--- src/rtl/fetch_sequencer.sv ---
// rtl/fetch_sequencer.sv - instruction fetch sequencer with single outstanding request
//
// Purpose:
//   Walks a program counter through instruction memory, one request in
//   flight at a time, and presents each returned word in a one-entry
//   output buffer. It also handles branch redirects, discards stale
//   responses and stops cleanly on halt.
//
// Optional build macro:
//   FETCH_SEQ_PERF_EN - adds perf_fetch_cnt, a saturating 16-bit count of
//                       instructions accepted downstream.
//
// Ports:
//   clk, reset         clock, synchronous active-high reset
//   run, halt          start fetching (level) / stop after outstanding fetch (level)
//   branch_valid       one-cycle redirect strobe, branch_target sampled with it
//   imem_req/addr/gnt  memory request, address, accept
//   imem_rvalid/rdata  memory read response
//   instr_valid/data/pc/ready  output instruction buffer and downstream accept
//   pc                 current fetch PC
//   busy               1 whenever the sequencer is not idle
//   perf_fetch_cnt     accepted-instruction count (FETCH_SEQ_PERF_EN only)

module fetch_sequencer #(
  parameter int ADDR_W  = 9,
  parameter int INSTR_W = 16
) (
  input  logic               clk,
  input  logic               reset,
  input  logic               run,
  input  logic               halt,
  input  logic               branch_valid,
  input  logic [ADDR_W-1:0]  branch_target,
  output logic               imem_req,
  output logic [ADDR_W-1:0]  imem_addr,
  input  logic               imem_gnt,
  input  logic               imem_rvalid,
  input  logic [INSTR_W-1:0] imem_rdata,
  output logic               instr_valid,
  output logic [INSTR_W-1:0] instr_data,
  output logic [ADDR_W-1:0]  instr_pc,
  input  logic               instr_ready,
  output logic [ADDR_W-1:0]  pc,
  output logic               busy
`ifdef FETCH_SEQ_PERF_EN
  ,
  output logic [15:0]        perf_fetch_cnt
`endif
);

  typedef enum logic [1:0] {
    S_IDLE  = 2'd0,
    S_FETCH = 2'd1,
    S_WAIT  = 2'd2
  } state_t;

  state_t             state;
  state_t             state_next;
  logic [ADDR_W-1:0]  req_pc;
  logic               discard;
  logic               halt_pend;

  logic               xfer;
  logic               accept;
  logic               fill;
  logic               halt_any;
  logic               set_discard;

  // Request handshake completes this cycle.
  assign xfer     = imem_req & imem_gnt;
  // Downstream takes the buffered instruction this cycle.
  assign accept   = instr_valid & instr_ready;
  // A live response is written to the buffer; a redirect in the same cycle
  // wins and the response is simply dropped.
  assign fill     = (state == S_WAIT) & imem_rvalid & ~discard & ~branch_valid;
  assign halt_any = halt | halt_pend;

  // A redirect orphans the request in flight. If its response lands in the
  // same cycle as the redirect there is nothing left to wait for, so the
  // flag is only needed when the response is still to come.
  assign set_discard = branch_valid &
                       (((state == S_WAIT) & ~imem_rvalid) | xfer);

  // ---------------------------------------------------------------------
  // State register
  // ---------------------------------------------------------------------
  always_ff @(posedge clk) begin
    if (reset) begin
      state <= S_IDLE;
    end else begin
      state <= state_next;
    end
  end

  // ---------------------------------------------------------------------
  // Next-state logic
  // ---------------------------------------------------------------------
  always_comb begin
    state_next = state;
    if (branch_valid) begin
      // Redirect restarts fetching from the new PC, except when idle where
      // it only preloads the PC.
      state_next = (state == S_IDLE) ? S_IDLE : S_FETCH;
    end else begin
      case (state)
        S_IDLE: begin
          if (run && !halt) begin
            state_next = S_FETCH;
          end
        end
        S_FETCH: begin
          if (xfer) begin
            state_next = S_WAIT;
          end else if (halt_any) begin
            state_next = S_IDLE;
          end
        end
        S_WAIT: begin
          if (imem_rvalid) begin
            state_next = halt_any ? S_IDLE : S_FETCH;
          end
        end
        default: begin
          state_next = S_IDLE;
        end
      endcase
    end
  end

  // ---------------------------------------------------------------------
  // Output logic
  // ---------------------------------------------------------------------
  always_comb begin
    imem_req  = 1'b0;
    imem_addr = '0;
    busy      = (state != S_IDLE);
    // Request only when the buffer can take the answer (empty or draining
    // now) and no orphaned response is still due back.
    if ((state == S_FETCH) && !discard && (!instr_valid || instr_ready)) begin
      imem_req = 1'b1;
    end
    if (imem_req) begin
      imem_addr = pc;
    end
  end

  // ---------------------------------------------------------------------
  // PC, request tracking and output buffer
  // ---------------------------------------------------------------------
  always_ff @(posedge clk) begin
    if (reset) begin
      pc          <= '0;
      req_pc      <= '0;
      instr_valid <= 1'b0;
      instr_data  <= '0;
      instr_pc    <= '0;
      discard     <= 1'b0;
      halt_pend   <= 1'b0;
    end else begin
      if (xfer) begin
        req_pc <= pc;
      end

      // PC advances only when a response is accepted into the buffer; it
      // wraps naturally at 2^ADDR_W.
      if (branch_valid) begin
        pc <= branch_target;
      end else if (fill) begin
        pc <= req_pc + ADDR_W'(1);
      end

      // An idle redirect only preloads the PC and leaves the buffer alone.
      if (branch_valid && (state != S_IDLE)) begin
        instr_valid <= 1'b0;
      end else if (fill) begin
        instr_valid <= 1'b1;
        instr_data  <= imem_rdata;
        instr_pc    <= req_pc;
      end else if (accept) begin
        instr_valid <= 1'b0;
      end

      // Any response arriving while discard is set is the orphaned one.
      if (set_discard) begin
        discard <= 1'b1;
      end else if (imem_rvalid) begin
        discard <= 1'b0;
      end

      if (state_next == S_IDLE) begin
        halt_pend <= 1'b0;
      end else if (halt) begin
        halt_pend <= 1'b1;
      end
    end
  end

`ifdef FETCH_SEQ_PERF_EN
  // ---------------------------------------------------------------------
  // Accepted-instruction counter, sticks at all-ones
  // ---------------------------------------------------------------------
  always_ff @(posedge clk) begin
    if (reset) begin
      perf_fetch_cnt <= '0;
    end else if (accept && (perf_fetch_cnt != 16'hFFFF)) begin
      perf_fetch_cnt <= perf_fetch_cnt + 16'd1;
    end
  end
`endif

endmodule

--- config.mk ---
export PLATFORM = asap7
export DESIGN_NAME = fetch_sequencer
export DESIGN_NICKNAME = d
export VERILOG_FILES = /design/src/rtl/fetch_sequencer.sv
export SDC_FILE = /design/constraint.sdc
export NUM_CORES = 1
export LEC_CHECK = 0
export ABC_AREA = 0
export BUFFER_PORTS_ARGS = -buffer_cell BUFx2_ASAP7_75t_R
export CAP_MARGIN = 10
export CELL_PAD_IN_SITES_DETAIL_PLACEMENT = 1
export CELL_PAD_IN_SITES_GLOBAL_PLACEMENT = 1
export CORE_MARGIN = 3
export CORE_UTILIZATION = 40
export CORNER = BC
export DETAILED_ROUTE_END_ITERATION = 8
export MAX_ROUTING_LAYER = M5
export PLACE_DENSITY = 0.78
export RECOVER_POWER = 25
export REMOVE_ABC_BUFFERS = 1
export SLEW_MARGIN = 5
export SYNTH_ARGS = -nofsm -noshare
export SYNTH_HDL_FRONTEND = slang
export SYNTH_SLANG_ARGS = --single-unit
--- constraint.sdc ---
# times in ps, capacitances in fF
create_clock -name clk -period 210 [get_ports clk]
set_input_delay 21 -clock clk [delete_from_list [all_inputs] [get_ports clk]]
set_output_delay 21 -clock clk [all_outputs]
set_load 2 [all_outputs]
--- asap7_excerpts/config.mk ---
# Excerpt of asap7/config.mk
# A value set with ?= is a default, which the design's own settings replace.
export DONT_USE_CELLS          = *x1p*_ASAP7* *xp*_ASAP7*
export DONT_USE_CELLS          += SDF* ICG*
export MIN_ROUTING_LAYER       ?= M2
export MIN_CLK_ROUTING_LAYER   ?= M4
export MAX_ROUTING_LAYER       ?= M7
--- asap7_excerpts/tech.lef ---
# Excerpt of asap7/lef/asap7_tech_1x_201209.lef
LAYER M1
  TYPE ROUTING ;
  DIRECTION VERTICAL ;
  PITCH 0.036 ;
  WIDTH 0.018 ;
END M1
LAYER M2
  TYPE ROUTING ;
  DIRECTION HORIZONTAL ;
  WIDTH 0.018 ;
  PITCH 0.045 0.036 ;
END M2
LAYER M3
  TYPE ROUTING ;
  DIRECTION VERTICAL ;
  PITCH 0.036 ;
  WIDTH 0.018 ;
END M3
LAYER M4
  TYPE ROUTING ;
  DIRECTION HORIZONTAL ;
  PITCH 0.048 ;
  WIDTH 0.024 ;
END M4
LAYER M5
  TYPE ROUTING ;
  DIRECTION VERTICAL ;
  PITCH 0.048 ;
  WIDTH 0.024 ;
END M5
LAYER M6
  TYPE ROUTING ;
  DIRECTION HORIZONTAL ;
  PITCH 0.064 ;
  WIDTH 0.032 ;
END M6
LAYER M7
  TYPE ROUTING ;
  DIRECTION VERTICAL ;
  PITCH 0.064 ;
  WIDTH 0.032 ;
  TYPE ROUTING ;
  DIRECTION VERTICAL ;
END M7
# Excerpt of asap7/lef/asap7sc7p5t_28_R_1x_220121a.lef
SITE asap7sc7p5t
  CLASS CORE ;
  SIZE 0.054 BY 0.270 ;
END asap7sc7p5t
--- asap7_excerpts/setRC.tcl ---
# Excerpt of asap7/setRC.tcl
# Resistance in kohm and capacitance in fF, per um of wire. Final timing uses extracted values instead.
set_layer_rc -layer M2 -resistance 4.62311E-02 -capacitance 1.84542E-01
set_layer_rc -layer M3 -resistance 3.63251E-02 -capacitance 1.53955E-01
set_layer_rc -layer M4 -resistance 2.03083E-02 -capacitance 1.89434E-01
set_layer_rc -layer M5 -resistance 1.93005E-02 -capacitance 1.71593E-01
set_layer_rc -layer M6 -resistance 1.18619E-02 -capacitance 1.76146E-01
set_layer_rc -layer M7 -resistance 1.25311E-02 -capacitance 1.47030E-01
set_wire_rc -signal -resistance 3.23151E-02 -capacitance 1.73323E-01
set_wire_rc -clock -resistance 5.13971E-02 -capacitance 1.44549E-01
--- asap7_excerpts/cells.lib ---
/* Parts of the Liberty data used for synthesis and timing (excerpt, values as in the source). It
   holds, for a selection of cell families, the type with the most instances after synthesis. Some
   cells of the worst setup path after layout are included. Some of that path's arcs have their
   delay table, with only the index points near the path's slews and loads. Of an arc's conditions,
   only those that set its delay on the path are kept. Further tables are examples, with their first
   few index points only. All files have the units and conditions of the first. Everything else is
   left out. */
/* asap7/lib/NLDM/asap7sc7p5t_INVBUF_RVT_FF_nldm_220122.lib.gz */
library (asap7sc7p5t_INVBUF_RVT_FF_nldm_211120) {
  delay_model : table_lookup;
  capacitive_load_unit (1,ff);
  leakage_power_unit : "1pW";
  time_unit : "1ps";
  voltage_unit : "1V";
  nom_temperature : 0;
  nom_voltage : 0.77;
  operating_conditions (PVT_0P77V_0C) {
    process : 1;
    temperature : 0;
    voltage : 0.77;
  }
  lu_table_template (delay_template_7x7_x1) {
    variable_1 : input_net_transition;
    variable_2 : total_output_net_capacitance;
  }
  cell (BUFx2_ASAP7_75t_R) {
    area : 0.0729;
    pin (Y) {
      direction : output;
      function : "A";
      timing () {
        related_pin : "A";
        timing_sense : positive_unate;
        timing_type : combinational;
        cell_rise (delay_template_7x7_x1) {
          index_1 ("5, 10, 20");
          index_2 ("1.44, 2.88, 5.76");
          values ( \
            "12.833, 15.1458, 19.2469", \
            "14.375, 16.6819, 20.7855", \
            "17.1077, 19.4002, 23.4934" \
          );
        }
      }
    }
    pin (A) {
      direction : input;
      capacitance : 0.577042;
    }
  }
  cell (INVx1_ASAP7_75t_R) {
    area : 0.04374;
    leakage_power () {
      value : 32.6162;
    }
    pin (Y) {
      direction : output;
      function : "!A";
    }
    pin (A) {
      direction : input;
      capacitance : 0.683716;
    }
  }
}
/* asap7/lib/NLDM/asap7sc7p5t_OA_RVT_FF_nldm_211120.lib.gz */
library (asap7sc7p5t_OA_RVT_FF_nldm_211120) {
  lu_table_template (delay_template_7x7_x1) {
    variable_1 : input_net_transition;
    variable_2 : total_output_net_capacitance;
  }
  power_lut_template (power_template_7x7_x1) {
    variable_1 : input_transition_time;
    variable_2 : total_output_net_capacitance;
  }
  cell (OA211x2_ASAP7_75t_R) {
    area : 0.11664;
    leakage_power () {
      value : 109.87;
    }
    pin (Y) {
      direction : output;
      function : "(A1 * B * C) + (A2 * B * C)";
      internal_power () {
        related_pin : "C";
        when : "(!A1 * A2 * B)";
        rise_power (power_template_7x7_x1) {
          index_1 ("5, 10, 20");
          index_2 ("1.44, 2.88, 5.76");
          values ( \
            "0.241871, 0.248194, 0.257926", \
            "0.239628, 0.245737, 0.255553", \
            "0.236844, 0.242005, 0.245015" \
          );
        }
      }
    }
    pin (A1) {
      direction : input;
      capacitance : 0.541166;
    }
    pin (A2) {
      direction : input;
      capacitance : 0.570419;
    }
    pin (B) {
      direction : input;
      capacitance : 0.437017;
    }
    pin (C) {
      direction : input;
      capacitance : 0.447261;
    }
  }
  cell (OA21x2_ASAP7_75t_R) {
    area : 0.10206;
    pin (Y) {
      direction : output;
      function : "(A1 * B) + (A2 * B)";
      timing () {
        related_pin : "B";
        timing_sense : positive_unate;
        timing_type : combinational;
        when : "(A1 * !A2)";
        cell_rise (delay_template_7x7_x1) {
          index_1 ("20, 40, 80");
          index_2 ("1.44, 2.88");
          values ( \
            "18.9316, 21.4773", \
            "21.713, 24.3251", \
            "25.7161, 28.3808" \
          );
        }
      }
    }
    pin (A1) {
      direction : input;
      capacitance : 0.618357;
    }
    pin (A2) {
      direction : input;
      capacitance : 0.64849;
    }
    pin (B) {
      direction : input;
      capacitance : 0.636321;
    }
  }
}
/* asap7/lib/NLDM/asap7sc7p5t_SIMPLE_RVT_FF_nldm_211120.lib.gz */
library (asap7sc7p5t_SIMPLE_RVT_FF_nldm_250407) {
  lu_table_template (delay_template_7x7) {
    variable_1 : input_net_transition;
    variable_2 : total_output_net_capacitance;
  }
  cell (AND2x2_ASAP7_75t_R) {
    area : 0.08748;
    pin (Y) {
      direction : output;
      function : "(A * B)";
      timing () {
        related_pin : "B";
        timing_sense : positive_unate;
        timing_type : combinational;
        cell_rise (delay_template_7x7) {
          index_1 ("10, 20, 40");
          index_2 ("1.44, 2.88, 5.76");
          values ( \
            "16.0074, 18.5079, 22.8394", \
            "18.674, 21.1732, 25.5252", \
            "22.2, 24.7497, 29.1523" \
          );
        }
      }
    }
    pin (A) {
      direction : input;
      capacitance : 0.565527;
    }
    pin (B) {
      direction : input;
      capacitance : 0.577011;
    }
  }
  cell (AND3x2_ASAP7_75t_R) {
    area : 0.10206;
    pin (Y) {
      direction : output;
      function : "(A * B * C)";
      timing () {
        related_pin : "C";
        timing_sense : positive_unate;
        timing_type : combinational;
        cell_rise (delay_template_7x7) {
          index_1 ("5, 10, 20");
          index_2 ("5.76, 11.52");
          values ( \
            "28.6501, 37.0738", \
            "29.3456, 37.7633", \
            "30.6164, 39.0352" \
          );
        }
      }
    }
    pin (A) {
      direction : input;
      capacitance : 0.654126;
    }
    pin (B) {
      direction : input;
      capacitance : 0.612335;
    }
    pin (C) {
      direction : input;
      capacitance : 0.645518;
    }
  }
  cell (NAND2x1_ASAP7_75t_R) {
    area : 0.08748;
    cell_leakage_power : 73.0228;
    leakage_power () {
      value : 73.0228;
    }
    pin (Y) {
      direction : output;
      function : "(!A) + (!B)";
    }
    pin (A) {
      direction : input;
      capacitance : 1.07898;
    }
    pin (B) {
      direction : input;
      capacitance : 1.08055;
    }
  }
}
/* asap7/lib/NLDM/asap7sc7p5t_SEQ_RVT_FF_nldm_220123.lib */
library (asap7sc7p5t_SEQ_RVT_FF_nldm_220123) {
  lu_table_template (delay_template_7x7) {
    variable_1 : input_net_transition;
    variable_2 : total_output_net_capacitance;
  }
  power_lut_template (passive_power_template_7x1) {
    variable_1 : input_transition_time;
  }
  cell (DFFHQNx1_ASAP7_75t_R) {
    area : 0.2916;
    leakage_power () {
      value : 150.698;
    }
    pin (QN) {
      direction : output;
      function : "IQN";
      timing () {
        related_pin : "CLK";
        timing_sense : non_unate;
        timing_type : rising_edge;
        cell_rise (delay_template_7x7) {
          index_1 ("20, 40");
          index_2 ("2.88, 5.76");
          values ( \
            "46.6707, 55.7888", \
            "50.3807, 59.4977" \
          );
        }
      }
    }
    pin (CLK) {
      direction : input;
      capacitance : 0.52201;
      internal_power () {
        when : "(!D * !QN)";
        fall_power (passive_power_template_7x1) {
          index_1 ("5, 10");
          values ( \
            "0.729938, 0.724046" \
          );
        }
      }
    }
    pin (D) {
      direction : input;
      capacitance : 0.62135;
    }
    ff (IQN,IQNN) {
      clocked_on : "CLK";
      next_state : "!D";
    }
  }
}
==> Cells and area after synthesis, for the excerpt's cell types <==
{ "synth_cells_by_type": {"columns": ["cell", "count", "total_area_um2"], "rows": [
  ["INVx1", 56, 2.449],
  ["DFFHQNx1", 48, 13.997],
  ["OA211x2", 37, 4.316],
  ["NAND2x1", 22, 1.925],
  ["AND2x2", 11, 0.962],
  ["OA21x2", 8, 0.816],
  ["BUFx2", 8, 0.583],
  ["other types (21)", 72, 8.136],
  ["total", 262, 33.184]
]} }

==> Cell delays on the worst setup path of the routed design <==
Extracted parasitics: loads include the wires, and delays are computed at the effective capacitance, not at the whole load.
{ "layout_path_start": {"path_kind": "reg2out", "launch_clock_arrival_ps": 41.9} }
{ "layout_path_arcs": {"columns": ["cell", "pins", "edge_in_out", "wire_delay_in_ps", "input_transition_ps", "fanout", "load_fF", "arc_delay_ps", "t_out_ps"], "rows": [
  ["DFFHQNx1", "CLK to QN", "rise to rise", 0.0, 32.3, 4, 2.95, 49.1, 91.0],
  ["OA21x2", "B to Y", "rise to rise", 0.2, 26.5, 2, 1.49, 19.9, 111.1],
  ["AND3x2", "C to Y", "rise to rise", 0.1, 9.1, 10, 8.73, 33.0, 144.2],
  ["AND2x2", "B to Y", "rise to rise", 1.5, 33.9, 1, 0.78, 19.9, 165.6],
  ["BUFx2", "A to Y", "rise to rise", 0.1, 7.1, 1, 2.69, 15.2, 180.9]
]} }
{ "layout_path_end": {"arrival_time_ps": 181.5, "required_ps": 189.0, "path_slack_ps": 7.5} }

==> results.sh <==
export IMPL_h_tree_depth=2
export IMPL_final_nets=377
export IMPL_syn_to_final_growth_pct=24.2
export IMPL_max_freq_ghz=4.94
export IMPL_die_h_um=15.1
export IMPL_cp_start_kind="register"
export IMPL_synth_adder_area_share=0
export IMPL_worst_slack_ps=7.47
export IMPL_first_pass_iters=2
export IMPL_vias=2526
export IMPL_grt_pass1_vias=2450
export IMPL_ys_warn_count=1
export IMPL_grt_ovfl_total=0
export IMPL_rsz0062_at_grt="no"
export IMPL_max_slew_worst_pin_slew_ps=75.6
export IMPL_crit_type="register to output pin"
export IMPL_wl_m3_um=348
export IMPL_status="finished, final reports clean"
export IMPL_cts_root_buf="BUFx2"
export IMPL_hold_class="input pin to register"
export IMPL_relSlewSlack=0.764
export IMPL_fin_crit_ps=203
export IMPL_portBuffers=78
export IMPL_hpwl_um=698
export IMPL_drc=0
export IMPL_vias_per_cell=6.18
export IMPL_synthSimpleGateAreaFrac=0.195
export IMPL_fin_crit_sh=0.964
export IMPL_required_ps=189
export IMPL_gp_congestion=0.519
export IMPL_p_total_uw=624
export IMPL_boundaryPins=79
export IMPL_diodes=0
export IMPL_synth_area_leaders="DFFHQNx1, OA211x2, INVx1"
export IMPL_syn_avg_cell_area_um2=0.127
export IMPL_totalNegativeSetupSlack_ps=0
export IMPL_finalHoldViolCount=0
export IMPL_ys_seq_elements=48
export IMPL_dp_cells=393
export IMPL_ys_seq_area_frac=0.422
export IMPL_die_area_um2=228
export IMPL_netlist_area_um2=33.2
export IMPL_insertion_delay_ps=42
export IMPL_drtIter0Drc=33
export IMPL_cts_tree="built"
export IMPL_ant_nets=0
export IMPL_synth_distinct_cells=28
export IMPL_crit_arrival_ps=182
export IMPL_report_final_slew_viol_count=0
export IMPL_clk_pin_slew_worst_paths_ps=32
export IMPL_setup_viol=0
export IMPL_routed_wl_um=879
export IMPL_netlist_instances=262
export IMPL_cp_end_kind="output pin"
export IMPL_pre_cts_slack_ps=32.2
export IMPL_cts_buffer_depth=2
export IMPL_synth_xor_area_frac=0.0250
export IMPL_die_w_um=15.1
export IMPL_skew_ps=4.53
export IMPL_cap_violations=0
export IMPL_synth_comb_area_leader="compound AO/OA/AOI/OAI gates"
export IMPL_finish_utilization=0.526
export IMPL_synth_area_leader_cell="DFFHQNx1"
export IMPL_fill_cells=601
export IMPL_final_layout_size_suffix_gt1_frac=0.533
export IMPL_grt_max_degree=38
export IMPL_instances_no_fill=409
export IMPL_synth_compound_area_share=0.232
export IMPL_num_rows=32
export IMPL_initial_core_util=0.423
export IMPL_numCtsBuffers=5
export IMPL_grt_usage=0.0589
export IMPL_wl_m4_um=118
export IMPL_cts_sinks=48
export IMPL_core_area_um2=78.4
export IMPL_route_layer_m2_wl_um=374
export IMPL_yosysTopAreaCellShare=0.422
export IMPL_wl_per_cell_um=2.15
export IMPL_grt_first_pass_wirelength_um=1320
export IMPL_power_leakage_nw=27.9
export IMPL_ir_worst_vdd_uv=3450
export IMPL_crit_fanout=10
export IMPL_power_density_nw_per_um2=15200
## power by group
group | switching [mW] | internal [mW]
Combinational | 0.0369 | 0.0382
Sequential | 0.00871 | 0.353
Clock | 0.114 | 0.0738
## cells in the mapped netlist
cell type	instances
INVx1	56
DFFHQNx1	48
OA211x2	37
NAND2x1	22
OR2x2	16
AND2x2	11
BUFx2	8
OA21x2	8
NOR2x1	6
AND3x1	4
AOI21x1	4
BUFx3	4
OA222x2	4
OR5x1	4
AO21x1	3
BUFx6f	3
OAI21x1	3
OR3x1	3
XNOR2x2	3
AND4x1	2
AOI221x1	2
BUFx4f	2
INVx3	2
OR4x1	2
XNOR2x1	2
AO31x2	1
NAND3x1	1
OA22x2	1
## critical path: stages, from the launching register on
cell and delay (ps):
DFFHQNx1 49, OA21x2 20, AND3x2 33, AND2x2 20, BUFx2 15
## cell usage in the layout (no fill, tap or decap), drive strengths merged, types with 4 or more instances in the layout
cell,n
DFFHQN,48
XNOR2,5
AND3,4
AOI21,4
NAND2,22
OR5,4
OA21,8
OA211,37
BUF,99
NOR2,6
OR2,16
INV,59
OA222,4
AND2,11
## path summary, 6_finish.rpt
kind / endpoint / cells after the start / slack, ps / startpoint
max: imem_addr[5] / 4 / 7 / discard$_SDFFE_PP0P_
min: pc[5]$_SDFFE_PP0P_ / 4 / 2 / branch_target[5]
max reg2reg: instr_pc[2]$_SDFFE_PP0P_ / 5 / 20 / discard$_SDFFE_PP0P_
min reg2reg: halt_pend$_SDFFE_PP0P_ / 2 / 49 / halt_pend$_SDFFE_PP0P_
## routing by layer
metal	GRT usage	vias to the layer above	part of all wire
M1	-	1017	-
M4	0.0292	32	0.13
M2	0.104	1354	0.43
M6	-	0	0
M3	0.0755	123	0.40
M7	-	-	0
M5	0.0145	0	0.042
## per-stage QoR
stage	hold WS, ps	cell area [um2]
5_1_grt	0.971	41.2
4_1_cts	0.906	41.0
3_3_place_gp	40.2	39.8
6_report	2.32	41.2
3_5_place_dp	40.1	39.8
2_1_floorplan	15.7	31.6
## flip-flops by register name, summed over array words and instances (netlist names)
signal / cells
pc: 9
halt_pend: 1
discard: 1
req_pc: 9
instr_pc: 9
state: 2
instr_data: 16
instr_valid: 1
## cells by family after synthesis
kind of cell | Yosys count
buffers and inverters | 75
AND/OR/NAND/NOR | 71
XOR/XNOR | 5
AO/OA/AOI/OAI | 63
flip-flops | 48
## final cells by class
| type | instances | area, um2 | area share |
|---|---|---|---|
| clock buffers | 7 | 0.671 | 0.0163 |
| repair buffers | 92 | 7.00 | 0.170 |
| multi-input cells | 139 | 15.0 | 0.364 |
| clock inverters | 1 | 0.0729 | 0.00177 |
| flip-flops and latches | 48 | 14.0 | 0.340 |
| well taps | 64 | 1.87 | 0.0453 |
| inverters | 58 | 2.60 | 0.0630 |
## what timing repair did
item,in CTS,in global routing
endpoints found under the hold margin,11,1
resized for setup,1,0
setup buffers,0,2
hold buffers,5,1
cloned,0,0
setup endpoints to repair,9,9
(Power assumes the default switching activity.)
